==> src/rtl/stream_demux_pkg.sv <==
// Shared types and helpers for the registered 1:N streaming demux.
// Select decoding is sized for the widest supported channel count.
package stream_demux_pkg;

    localparam int unsigned MAX_CH    = 16;
    localparam int unsigned MAX_SEL_W = 4;

    typedef logic [MAX_CH-1:0]    ch_mask_t;
    typedef logic [MAX_SEL_W-1:0] sel_t;

    function automatic logic sel_in_range(input sel_t sel, input int unsigned n);
        return 32'(sel) < n;
    endfunction

    // Out-of-range selects decode to an empty mask.
    function automatic ch_mask_t onehot(input sel_t sel, input int unsigned n);
        ch_mask_t m;
        m = '0;
        if (sel_in_range(sel, n)) begin
            m[sel] = 1'b1;
        end
        return m;
    endfunction

endpackage

==> src/rtl/stream_demux.sv <==
// Registered 1:N_CH stream demux with unicast/broadcast delivery,
// a single holding stage and a sticky out-of-range select flag.
module stream_demux
    import stream_demux_pkg::*;
#(
    parameter int WIDTH = 8,
    parameter int N_CH  = 4,
    parameter int SEL_W = $clog2(N_CH)
) (
    input  logic             clk,
    input  logic             rst_n,
    input  logic             in_valid,
    output logic             in_ready,
    input  logic [WIDTH-1:0] in_data,
    input  logic [SEL_W-1:0] in_sel,
    input  logic             in_bcast,
    output logic [N_CH-1:0]  out_valid,
    input  logic [N_CH-1:0]  out_ready,
    output logic [WIDTH-1:0] out_data,
    output logic             err_sel,
    input  logic             err_clr
);

    logic [WIDTH-1:0] data_q, data_d;
    logic [N_CH-1:0]  pend_q, pend_d;
    logic             err_q, err_d;
    logic [N_CH-1:0]  pend_rem;
    logic             accept;
    sel_t             sel_ext;

    assign sel_ext = sel_t'(in_sel);

    always_comb begin
        pend_rem = pend_q & ~out_ready;
        in_ready = (pend_rem == '0);
        accept   = in_valid & in_ready;
        pend_d   = pend_rem;
        data_d   = data_q;
        err_d    = err_q & ~err_clr;
        if (accept) begin
            if (in_bcast) begin
                pend_d = '1;
                data_d = in_data;
            end else if (sel_in_range(sel_ext, N_CH)) begin
                pend_d = N_CH'(onehot(sel_ext, N_CH));
                data_d = in_data;
            end else begin
                // Beat is consumed but dropped; holding stage is left as is.
                err_d = 1'b1;
            end
        end
    end

    always_ff @(posedge clk or negedge rst_n) begin
        if (!rst_n) begin
            pend_q <= '0;
            data_q <= '0;
            err_q  <= 1'b0;
        end else begin
            pend_q <= pend_d;
            data_q <= data_d;
            err_q  <= err_d;
        end
    end

    assign out_valid = pend_q;
    assign out_data  = data_q;
    assign err_sel   = err_q;

endmodule

==> config.mk <==
export PLATFORM = asap7
export DESIGN_NAME = stream_demux
export DESIGN_NICKNAME = d
export VERILOG_FILES = /design/src/rtl/stream_demux_pkg.sv /design/src/rtl/stream_demux.sv
export SDC_FILE = /design/constraint.sdc
export NUM_CORES = 1
export LEC_CHECK = 0
export BUFFER_PORTS_ARGS = -buffer_cell BUFx2_ASAP7_75t_R
export CORE_UTILIZATION = 46
export CORNER = BC
export CTS_CLUSTER_SIZE = 14
export DETAILED_ROUTE_END_ITERATION = 6
export PLACE_DENSITY = 0.86
export SKIP_CTS_REPAIR_TIMING = 1
export SLEW_MARGIN = 20
export SYNTH_ARGS = -nofsm -noshare
export SYNTH_HDL_FRONTEND = slang
export SYNTH_SLANG_ARGS = --single-unit
export TNS_END_PERCENT = 10
==> constraint.sdc <==
# times in ps, capacitances in fF
create_clock -name clk -period 160 [get_ports clk]
set_input_delay 32 -clock clk [delete_from_list [all_inputs] [get_ports clk]]
set_output_delay 32 -clock clk [all_outputs]
set_load 1 [all_outputs]
# [Word level (Yosys, flattened, before mapping)]
# Index checks and enable logic that the tools add are counted.
[op_classes] n_mux=10 n_reduce_logical=4 magnitude_cmp=3 bitwise_logic=5
[ops] cell="2-to-1 mux 8 bit" n=2
[ops] cell="2-to-1 mux 4 bit" n=3
[ops] cell="< comparator 2 x 5 -> 1 bit, second input constant" n=1
[ops] cell="AND 4 bit" n=1
[ops] cell="logical NOT 4 bit" n=1
[ops] cell="2-to-1 mux 1 bit" n=4
[ops] cell="NOT 4 bit" n=1
[ops] cell="< comparator 2 x 3 -> 1 bit, second input constant" n=1
[ops] cell="AND 1 bit" n=2
[ops] cell="demux 1 bit (select 2 bit)" n=1
[ops] cell=">= comparator 2 x 1 -> 1 bit, second input constant" n=1
[ops] cell="AND reduction 2 bit" n=1
[ops] cell="nonzero test 2 bit" n=1
[ops] cell="logical AND 1 bit" n=1
[ops] cell="NOT 1 bit" n=1
[word_totals] inputBits=19 output_inout_bits=14 reg_bits=13 elab_cells=25

# [Logic depth before layout (Yosys ltp)]
# Gate-level depths: netlist of the first run.
[depth] word_depth=7 ltp_mapped=4 mapped_depth_nobuf=3

# [Least setup slack after synthesis of the first run]
# OpenSTA, ideal clock, no wires.
[synth_path] kind="reg-to-output" from="register pend_q[1] (netlist: out_valid[1])" to="output in_ready" arrival_ps=104.9 t_required_ps=128.0 path_stages_with_launch=4 n_path_buf=1 path_slack_ps=23.1 path_cell_list="DFFASRHQNx1 OR2x2 OA211x2 BUFx6f"
[synth_via] elab_chain_len=2
[synth_rtl] item="from (decl)" line_no="stream_demux.sv:25" text="logic [N_CH-1:0] pend_q, pend_d;"
[synth_rtl] item="from (signal assigned)" line_no="stream_demux.sv:60" text="pend_q <= pend_d;"
[synth_rtl] item="AND 4 bit" line_no="stream_demux.sv:34" text="pend_rem = pend_q & ~out_ready;"
[synth_rtl] item="logical NOT 4 bit" line_no="stream_demux.sv:35" text="in_ready = (pend_rem == '0);"
[synth_rtl] item="to (decl)" line_no="stream_demux.sv:13" text="output logic in_ready,"
# Every way passes these cells.

# [Worst setup path in the final report of the first run]
# Ends and elaborated chain as after synthesis.

==> results.yml, run 1 <==
worst_setup_path:
  endpoint_kind: "primary output"
  timing.rr.start: "out_valid[1]"
  r2r-end: "out_data[2]"
  cp.arrival_ps: 143
  crit_fanout: 3
  r2r_slack_ps: 2
  cp_data_required_time_ps: 128
  critical_path_class: "register to primary output"
  reg2regPathDepth: 4
  critPathLaunchType: "register"
  crit_path_max_incr_delay_ps: 48
  worstPathCellList: "OR2x2, OA211x2, BUFx3"
  crit_slowest_cell: "DFFASRHQNx1"
sta:
  clock.fmax_mhz: 5720
  worst_slew_pin_slew_ps: 40.7
  hold_slack_ps: 3.25
  skew_ps: 1.67
  slew_violations: 0
  max_slew_margin_pct: 87.3
  fin_crit_ps: 175
  rsz0062_at_grt: "true"
  finalCritPeriodShare_pct: 109
  setup_viol: 1
  hold_viol: 0
  timing.final.ws_setup_ps: -14.8
  fin_tns_setup_ps: -14.8
synth:
  synth_top_area_share_pct: 54.3
  seq_area_frac_synth_pct: 54.3
  synthSimpleGateAreaFrac_pct: 8.35
  synthAdderAreaFrac_pct: 0
  yosys-top-cells-area: "DFFASRHQNx1, AO21x1, INVx1, AND3x1, AO32x1"
  yosys.area_share.xor_xnor_pct: 0
  synth_common_cells: "INVx1, DFFASRHQNx1, AO21x1, AND3x1"
  syn_avg_cell_area_um2: 0.142
  synth-compound-area-share_pct: 25.8
  syn_inst: 64
  synthArstFlopShare_pct: 100
  synth_seq_cells: 13
  syn_area_um2: 9.08
  synth_top_area_cell: "DFFASRHQNx1"
  synth_ff_type: "DFFASRHQNx1"
  synth_comb_area_leader: "compound AO/OA/AOI/OAI gates"
  yosys_warnings: 1
  yosysMostFrequentCell: "INVx1"
  ys_types: 17
cts:
  clock_latency_ps: 30
  cts_sinks: 13
  cts_max_level: 1
  cts_root_buffer: "BUFx2"
  cts.clk_slew.worst_paths_ps: 16
  cts_buffers: 3
  clk_path_buf_depth: 2
  cts_tree: "built"
global_routing:
  grt_pass1_wl_um: 301
  globalRouteTotalUtil_pct: 5.77
  grt_pass1_vias: 754
  grt_max_degree: 14
  overflow: 0
floorplanning:
  core.rowCount: 16
  dieHeight_um: 6.44
  start_util_pct: 48.1
  die_w_um: 6.44
  io_pins: 33
  fp.dieArea_um2: 41.5
  core_area_um2: 18.9
cells_and_area:
  antenna_cells: 0
  utilization_pct: 69.5
  fillers: 112
  area_delta_synth_final_pct: 44.6
  drive_gt1_share_pct: 41.1
  seq_area_um2: 4.93
  final_area_um2: 13.1
  num-nets-final: 132
  multiInputGateArea_um2: 3.11
detailed_routing:
  wl_m2_um: 67
  vias: 710
  m3_wirelength_um: 80
  detail-route-antenna-nets: 0
  viasPerCell: 4.93
  dr_wl_m4_um: 21
  drc_errors: 0
  routedWlPerCell_um: 1.25
  routed_wl_um: 180
  drtIter0Drc: 23
  first_pass_iters: 2
place:
  placed_area_um2: 12.7
  place_ws_ps: 15.7
  gp_congestion: 0.476
  hpwl_um: 153
  port_buffers: 32
hold_path:
  hp-class: "input port to async pin"
power_and_ir_drop:
  ir_drop_uv: 7910
  power.leakage_nw: 5.37
  p_per_area_nw_per_um2: 31000
run_status:
  violations: "negative setup slack"
  status: "complete, but fails checks"
job:
  max_cap_violations: 0
[registers in the layout, indices dropped and copies added (netlist names)]
register,count
err_sel,1
out_data,8
out_valid,4
[cell usage in the layout, fill, tap and decap left out, drive strengths merged]
cell type / instances
AND3: 5
AO21: 11
AO32: 3
AOI21: 1
BUF: 38
DFFASRHQN: 13
INV: 18
NAND2: 1
NOR2: 1
OA21: 3
OA211: 1
OA22: 1
OA221: 1
OAI21: 1
OR2: 1
TIEHI: 13
[area by class of cell]
cell class / count / share of cell area, %
clock buffer: 4 / 2.22
inverter: 18 / 5.99
multi-input combinational: 30 / 23.6
sequential: 13 / 37.5
tap: 32 / 7.10
tie: 13 / 4.33
timing repair buffer: 34 / 19.2
[critical path: cells and delay by family, from the launching register on]
| family | cells | cell delay [ps] |
|---|---|---|
| compound gates | 1 | 28 |
| buf+inv | 1 | 14 |
| flops | 1 | 48 |
| simple gates | 1 | 23 |
[worst max path at each step]
| stage | startpoint | endpoint | slack [ps] | cells after the start |
|---|---|---|---|---|
| 2_1_floorplan | out_valid[1] | in_ready | 23 | 3 |
| 3_3_place_gp | out_valid[1] | in_ready | 19 | 3 |
| 3_5_place_dp | out_valid[1] | out_data[5] | 16 | 3 |
| 4_1_cts | out_valid[1] | in_ready | -18 | 3 |
| 5_1_grt | out_valid[1] | in_ready | -19 | 3 |
| 6_report | out_valid[1] | in_ready | -15 | 3 |
[stage by stage]
step,total power [W],cells
2_1_floorplan,0.000278,76
3_3_place_gp,0.000334,139
3_5_place_dp,0.000337,139
4_1_cts,0.000407,143
5_1_grt,0.000424,144
6_report,0.000407,144
[power by group]
part	internal (W)	total [W]	switching, W
Combinational	0.0000917	0.000170	0.0000785
Sequential	0.000153	0.000166	0.0000133
Clock	0.0000332	0.0000710	0.0000378
Total	0.000278	0.000407	0.000130
[cell families after synthesis]
| kind of cell | count (synthesis) |
|---|---|
| compound gates | 22 |
| buf+inv | 20 |
| flops | 13 |
| simple gates | 8 |
| other cells | 1 |
[per-layer routing]
layer / up-vias / global-route usage, % / part of all wire (%)
M7: - / 0 / 0
M5: 0 / 2.69 / 6.1
M6: 0 / 0 / 0
M2: 348 / 11.8 / 37
M3: 56 / 10.7 / 44
M4: 16 / 3.33 / 12
M1: 290 / - / -
Power figures use the tool's default switching activity.
==> inputs of run 2 (changes only) <==
CORE_UTILIZATION = 42   (was 46)
PLACE_DENSITY = 0.84   (was 0.86)
SLEW_MARGIN = 5   (was 20)
clock period = 151 ps   (was 160 ps; I/O delays follow)
==> run 2 against run 1 <==
The flow still finishes with violations (negative setup slack). Combinational power increased by 9%. Sequential share of layout area decreased by 0.49 points. Wire length is 7.2% higher. Flip-flop and latch count did not move. Critical path depth stayed put. First-iteration DRC count fell by 61%. Worst setup slack got worse by 2.8 ps. Core utilization down 2.4 points. Clock power grew 8.3%.
==> results.yml, run 2 (synthesis results as in run 1) <==
run_status:
  status: "complete, but fails checks"
  violations: "negative setup slack"
sta:
  clock.fmax_mhz: 5930
  hold_slack_ps: 0.470
  skew_ps: 1.59
  rsz0062_at_grt: "true"
  finalCritPeriodShare_pct: 112
  worst_slew_pin_slew_ps: 42.1
  setup_viol: 1
  timing.final.ws_setup_ps: -17.6
  hold_viol: 0
  slew_violations: 0
  fin_crit_ps: 169
  max_slew_margin_pct: 86.8
cells_and_area:
  utilization_pct: 67.1
  area_delta_synth_final_pct: 46.6
  antenna_cells: 0
  final_area_um2: 13.3
  most-common-layout-cells: "BUFx2, INVx1, DFFASRHQNx1, TIEHIx1, AO21x1"
  drive_gt1_share_pct: 42.1
  largest_reg_flops: 8
  num-nets-final: 134
  final_common_cell: "BUFx2"
cts:
  clk_path_buf_depth: 2
  cts_max_level: 1
  cts_sinks: 13
  clock_latency_ps: 30
  cts.clk_slew.worst_paths_ps: 17
  cts_root_buffer: "BUFx2"
  cts_tree: "built"
  cts_buffers: 3
power_and_ir_drop:
  swShare_pct: 32.1
  p_comb_share_pct: 42.3
  switching_power_w: 0.000141
  ir_drop_uv: 9120
  pwr-share-clk_pct: 17.6
  p_per_area_nw_per_um2: 32900
  p_int_w: 0.000298
  power.leakage_nw: 5.55
  seq_power_share_pct: 40.2
job:
  max_cap_violations: 0
floorplanning:
  die_w_um: 6.65
  dieHeight_um: 6.65
  core_area_um2: 19.8
  start_util_pct: 45.8
  io_pins: 33
  fp.dieArea_um2: 44.2
  core.rowCount: 16
worst_setup_path:
  critical_path_class: "register to primary output"
  endpoint_kind: "primary output"
  crit_fanout: 3
  cp.arrival_ps: 138
  cp_data_required_time_ps: 121
  critPathLaunchType: "register"
detailed_routing:
  viasPerCell: 5.18
  routed_wl_um: 193
  drtIter0Drc: 9
  routedWlPerCell_um: 1.32
  detail-route-antenna-nets: 0
  drc_errors: 0
  first_pass_iters: 2
  vias: 757
hold_path:
  hp-class: "input port to async pin"
global_routing:
  overflow: 0
  grt_pass1_wl_um: 310
  globalRouteTotalUtil_pct: 5.81
  grt_pass1_vias: 758
  grt_max_degree: 14
place:
  hpwl_um: 155
  placed_area_um2: 12.8
  port_buffers: 32
  gp_congestion: 0.496
## run 2: per-stage QoR
stage	worst slack (ps)	TNS, ps	total power (W)	cells
finish	-17.6	-17.6	0.000438	146
floorplan	14.9	0	0.000295	76
detailed placement	11.0	0	0.000359	140
CTS	-24.5	-24.5	0.000434	144
global placement	12.5	0	0.000357	140
global route	-20.8	-20.8	0.000455	146
## run 2: critical path, stage by stage, from the launching register on
cell and delay [ps]:
DFFASRHQNx1 44, OA22x2 22, OA211x2 27, BUFx3 14
## run 2: layer usage
layer	track usage, %	share of wire [%]	up-vias	wire (µm)
M3	11.8	47	58	90
M7	0	0	-	0
M2	10.2	33	387	64
M4	3.50	12	18	23
M5	3.28	7.3	0	14
M1	-	-	294	-
M6	0	0	0	0
## run 2: worst paths after layout
check | slack, ps | cells past startpoint | start | to
max reg2reg | 5 | 5 | out_valid[1] | out_data[1]
min in group clk | 5 | 2 | err_clr | err_sel
max | -18 | 3 | out_valid[2] | in_ready
min | 0.5 | 1 | rst_n | out_valid[2]
max in group asynchronous | 140 | 1 | rst_n | out_valid[3]
min reg2reg | 38 | 1 | err_sel | err_sel
## run 2: cell type report
cell class | count | area [µm²]
Inverter | 18 | 0.787
Tap cell | 32 | 0.933
Fill cell | 134 | 6.52
Multi-Input combinational cell | 30 | 3.11
Timing Repair Buffer | 36 | 2.70
Sequential cell | 13 | 4.93
Clock buffer | 4 | 0.292
Tie cell | 13 | 0.569
## run 2: power by group through the flow
stage               sequential, W  clock (W)  combinational (W)
global placement         0.000179          0           0.000178
detailed placement       0.000179          0           0.000179
CTS                      0.000177  0.0000771           0.000180
floorplan                0.000178          0           0.000117
finish                   0.000176  0.0000769           0.000185
global route             0.000177  0.0000822           0.000195
==> inputs of run 3 (changes only) <==
CORE_UTILIZATION = 25   (was 42)
CTS_CLUSTER_SIZE = default   (was 14)
PLACE_DENSITY = 0.59   (was 0.84)
==> run 3 against run 2 <==
The run still ends with negative setup slack unresolved. Total power rose by 1.3%. First-iteration DRC count fell by 22%. Global-route usage fell by 1.8 points. Critical path type unchanged.
==> results.yml, run 3 (synthesis results as in run 1) <==
worst_setup_path:
  reg2regPathDepth: 4
  cp_data_required_time_ps: 121
  critical_path_buf_inv_count: 1
  cp_top_family: "flip-flops"
  cp.arrival_ps: 142
  r2r_slack_ps: 10
  worstPathCellList: "OR2x2, OA211x2, BUFx3"
  crit_path_max_incr_delay_ps: 49
  crit_slowest_cell: "DFFASRHQNx1"
  r2r-end: "out_data[2]"
  critPathLaunchType: "register"
  crit_path_end: "in_ready"
  critical_path_class: "register to primary output"
  startpoint: "out_valid[1]"
  timing.rr.start: "out_valid[2]"
  crit_cells: 3
  crit_fanout: 3
  endpoint_kind: "primary output"
power_and_ir_drop:
  p_comb_share_pct: 42.9
  ir_drop_uv: 5290
  p_int_w: 0.000301
  pwr-share-clk_pct: 17.4
  power.leakage_nw: 5.62
  p_per_area_nw_per_um2: 32300
  switching_power_w: 0.000143
  swShare_pct: 32.1
  seq_power_share_pct: 39.6
  report.power.total_w: 0.000444
sta:
  rsz0062_at_grt: "true"
  hold_slack_ps: 1.22
  timing.final.ws_setup_ps: -21.5
  setup_viol: 1
  slew_violations: 0
  fin_crit_ps: 172
  worst_slew_pin_slew_ps: 41.9
  finalCritPeriodShare_pct: 114
  clock.fmax_mhz: 5800
  fin_tns_setup_ps: -21.5
  max_slew_margin_pct: 86.9
  hold_viol: 0
  skew_ps: 1.95
floorplanning:
  dieHeight_um: 8.03
  core_area_um2: 35.6
  die_w_um: 8.03
  start_util_pct: 25.5
  core.rowCount: 22
  io_pins: 33
  fp.dieArea_um2: 64.4
global_routing:
  grtUsagem4_pct: 2.20
  overflow: 0
  grt_max_degree: 14
  busiest_layer: "M2"
  grt_pass1_wl_um: 325
  grtUsagem3_pct: 6.55
  m2_usage_pct: 8.59
  globalRouteTotalUtil_pct: 3.97
  grt_pass1_vias: 777
cells_and_area:
  most-common-layout-cells: "BUFx2, INVx1, DFFASRHQNx1, TIEHIx1, AO21x1"
  antenna_cells: 0
  utilization_pct: 38.6
  final_common_cell: "BUFx2"
  seq_area_um2: 4.93
  area_delta_synth_final_pct: 51.4
  fillers: 182
  drive_gt1_share_pct: 42.6
  final_cells: 159
  largest_reg_flops: 8
  num-nets-final: 135
  multiInputGateArea_um2: 3.11
place:
  gp_congestion: 0.498
  port_buffers: 32
  numPlacedInstances: 152
  hpwl_um: 162
detailed_routing:
  routedWlPerCell_um: 1.30
  first_pass_iters: 2
  vias: 761
  routed_wl_um: 207
  drc_errors: 0
  detail-route-antenna-nets: 0
  drtIter0Drc: 7
  viasPerCell: 4.79
run_status:
  status: "complete, but fails checks"
  violations: "negative setup slack"
hold_path:
  hp-class: "input port to async pin"
cts:
  cts_buffers: 3
  cts.clk_slew.worst_paths_ps: 18
  cts_sinks: 13
  cts_root_buffer: "BUFx2"
  cts_max_level: 1
  cts_tree: "built"
  clk_path_buf_depth: 2
  clock_latency_ps: 30
job:
  max_cap_violations: 0
[run 3: cell count changes in the layout (fill, tap and decap cells not counted), sizes merged]
| cell | change |
|---|---|
| BUF | +1 |
[run 3: cell type report]
cell class | count | share of cell area, %
Tap cell | 44 | 9.33
Inverter | 18 | 5.73
Multi-Input combinational cell | 30 | 22.6
Clock buffer | 4 | 2.12
Sequential cell | 13 | 35.8
Tie cell | 13 | 4.14
Timing Repair Buffer | 37 | 20.3
[run 3: how the worst min path moves through the flow]
stage                     startpoint      endpoint  slack (ps)  cells past startpoint
final                          rst_n   out_data[2]           1                      1
after global routing           rst_n  out_valid[3]           2                      1
after CTS                      rst_n   out_data[4]           2                      1
after detailed placement       rst_n   out_data[7]          35                      1
after global placement         rst_n   out_data[3]          35                      1
after floorplan                rst_n       err_sel          13                      0
[run 3: per-stage QoR]
step           instance area, µm²  setup slack, ps
2_1_floorplan                9.61             14.9
3_3_place_gp                 13.2             12.0
3_5_place_dp                 13.2             10.2
4_1_cts                      13.5            -25.2
5_1_grt                      13.7            -24.9
6_report                     13.7            -21.5
[run 3: worst register-to-register path, stage by stage, from the launching register on]
cell and delay, ps:
DFFASRHQNx1 44, OA22x2 22, BUFx3 20, NAND2x2 22, OA21x2 21
[run 3: per-layer routing]
layer  vias up  wire (µm)  share of wire, %
M1         296          -                 -
M2         403         80                39
M3          47         88                43
M4          15         24                12
M5           0         13               6.3
M6           0          0                 0
M7           -          0                 0
[run 3: power groups by stage]
stage / Combinational (W) / Sequential [W] / Clock [W]
final: 0.000191 / 0.000176 / 0.0000773
after floorplan: 0.000117 / 0.000178 / 0
after detailed placement: 0.000181 / 0.000179 / 0
after global routing: 0.000201 / 0.000177 / 0.0000816
after CTS: 0.000182 / 0.000176 / 0.0000776
after global placement: 0.000179 / 0.000179 / 0
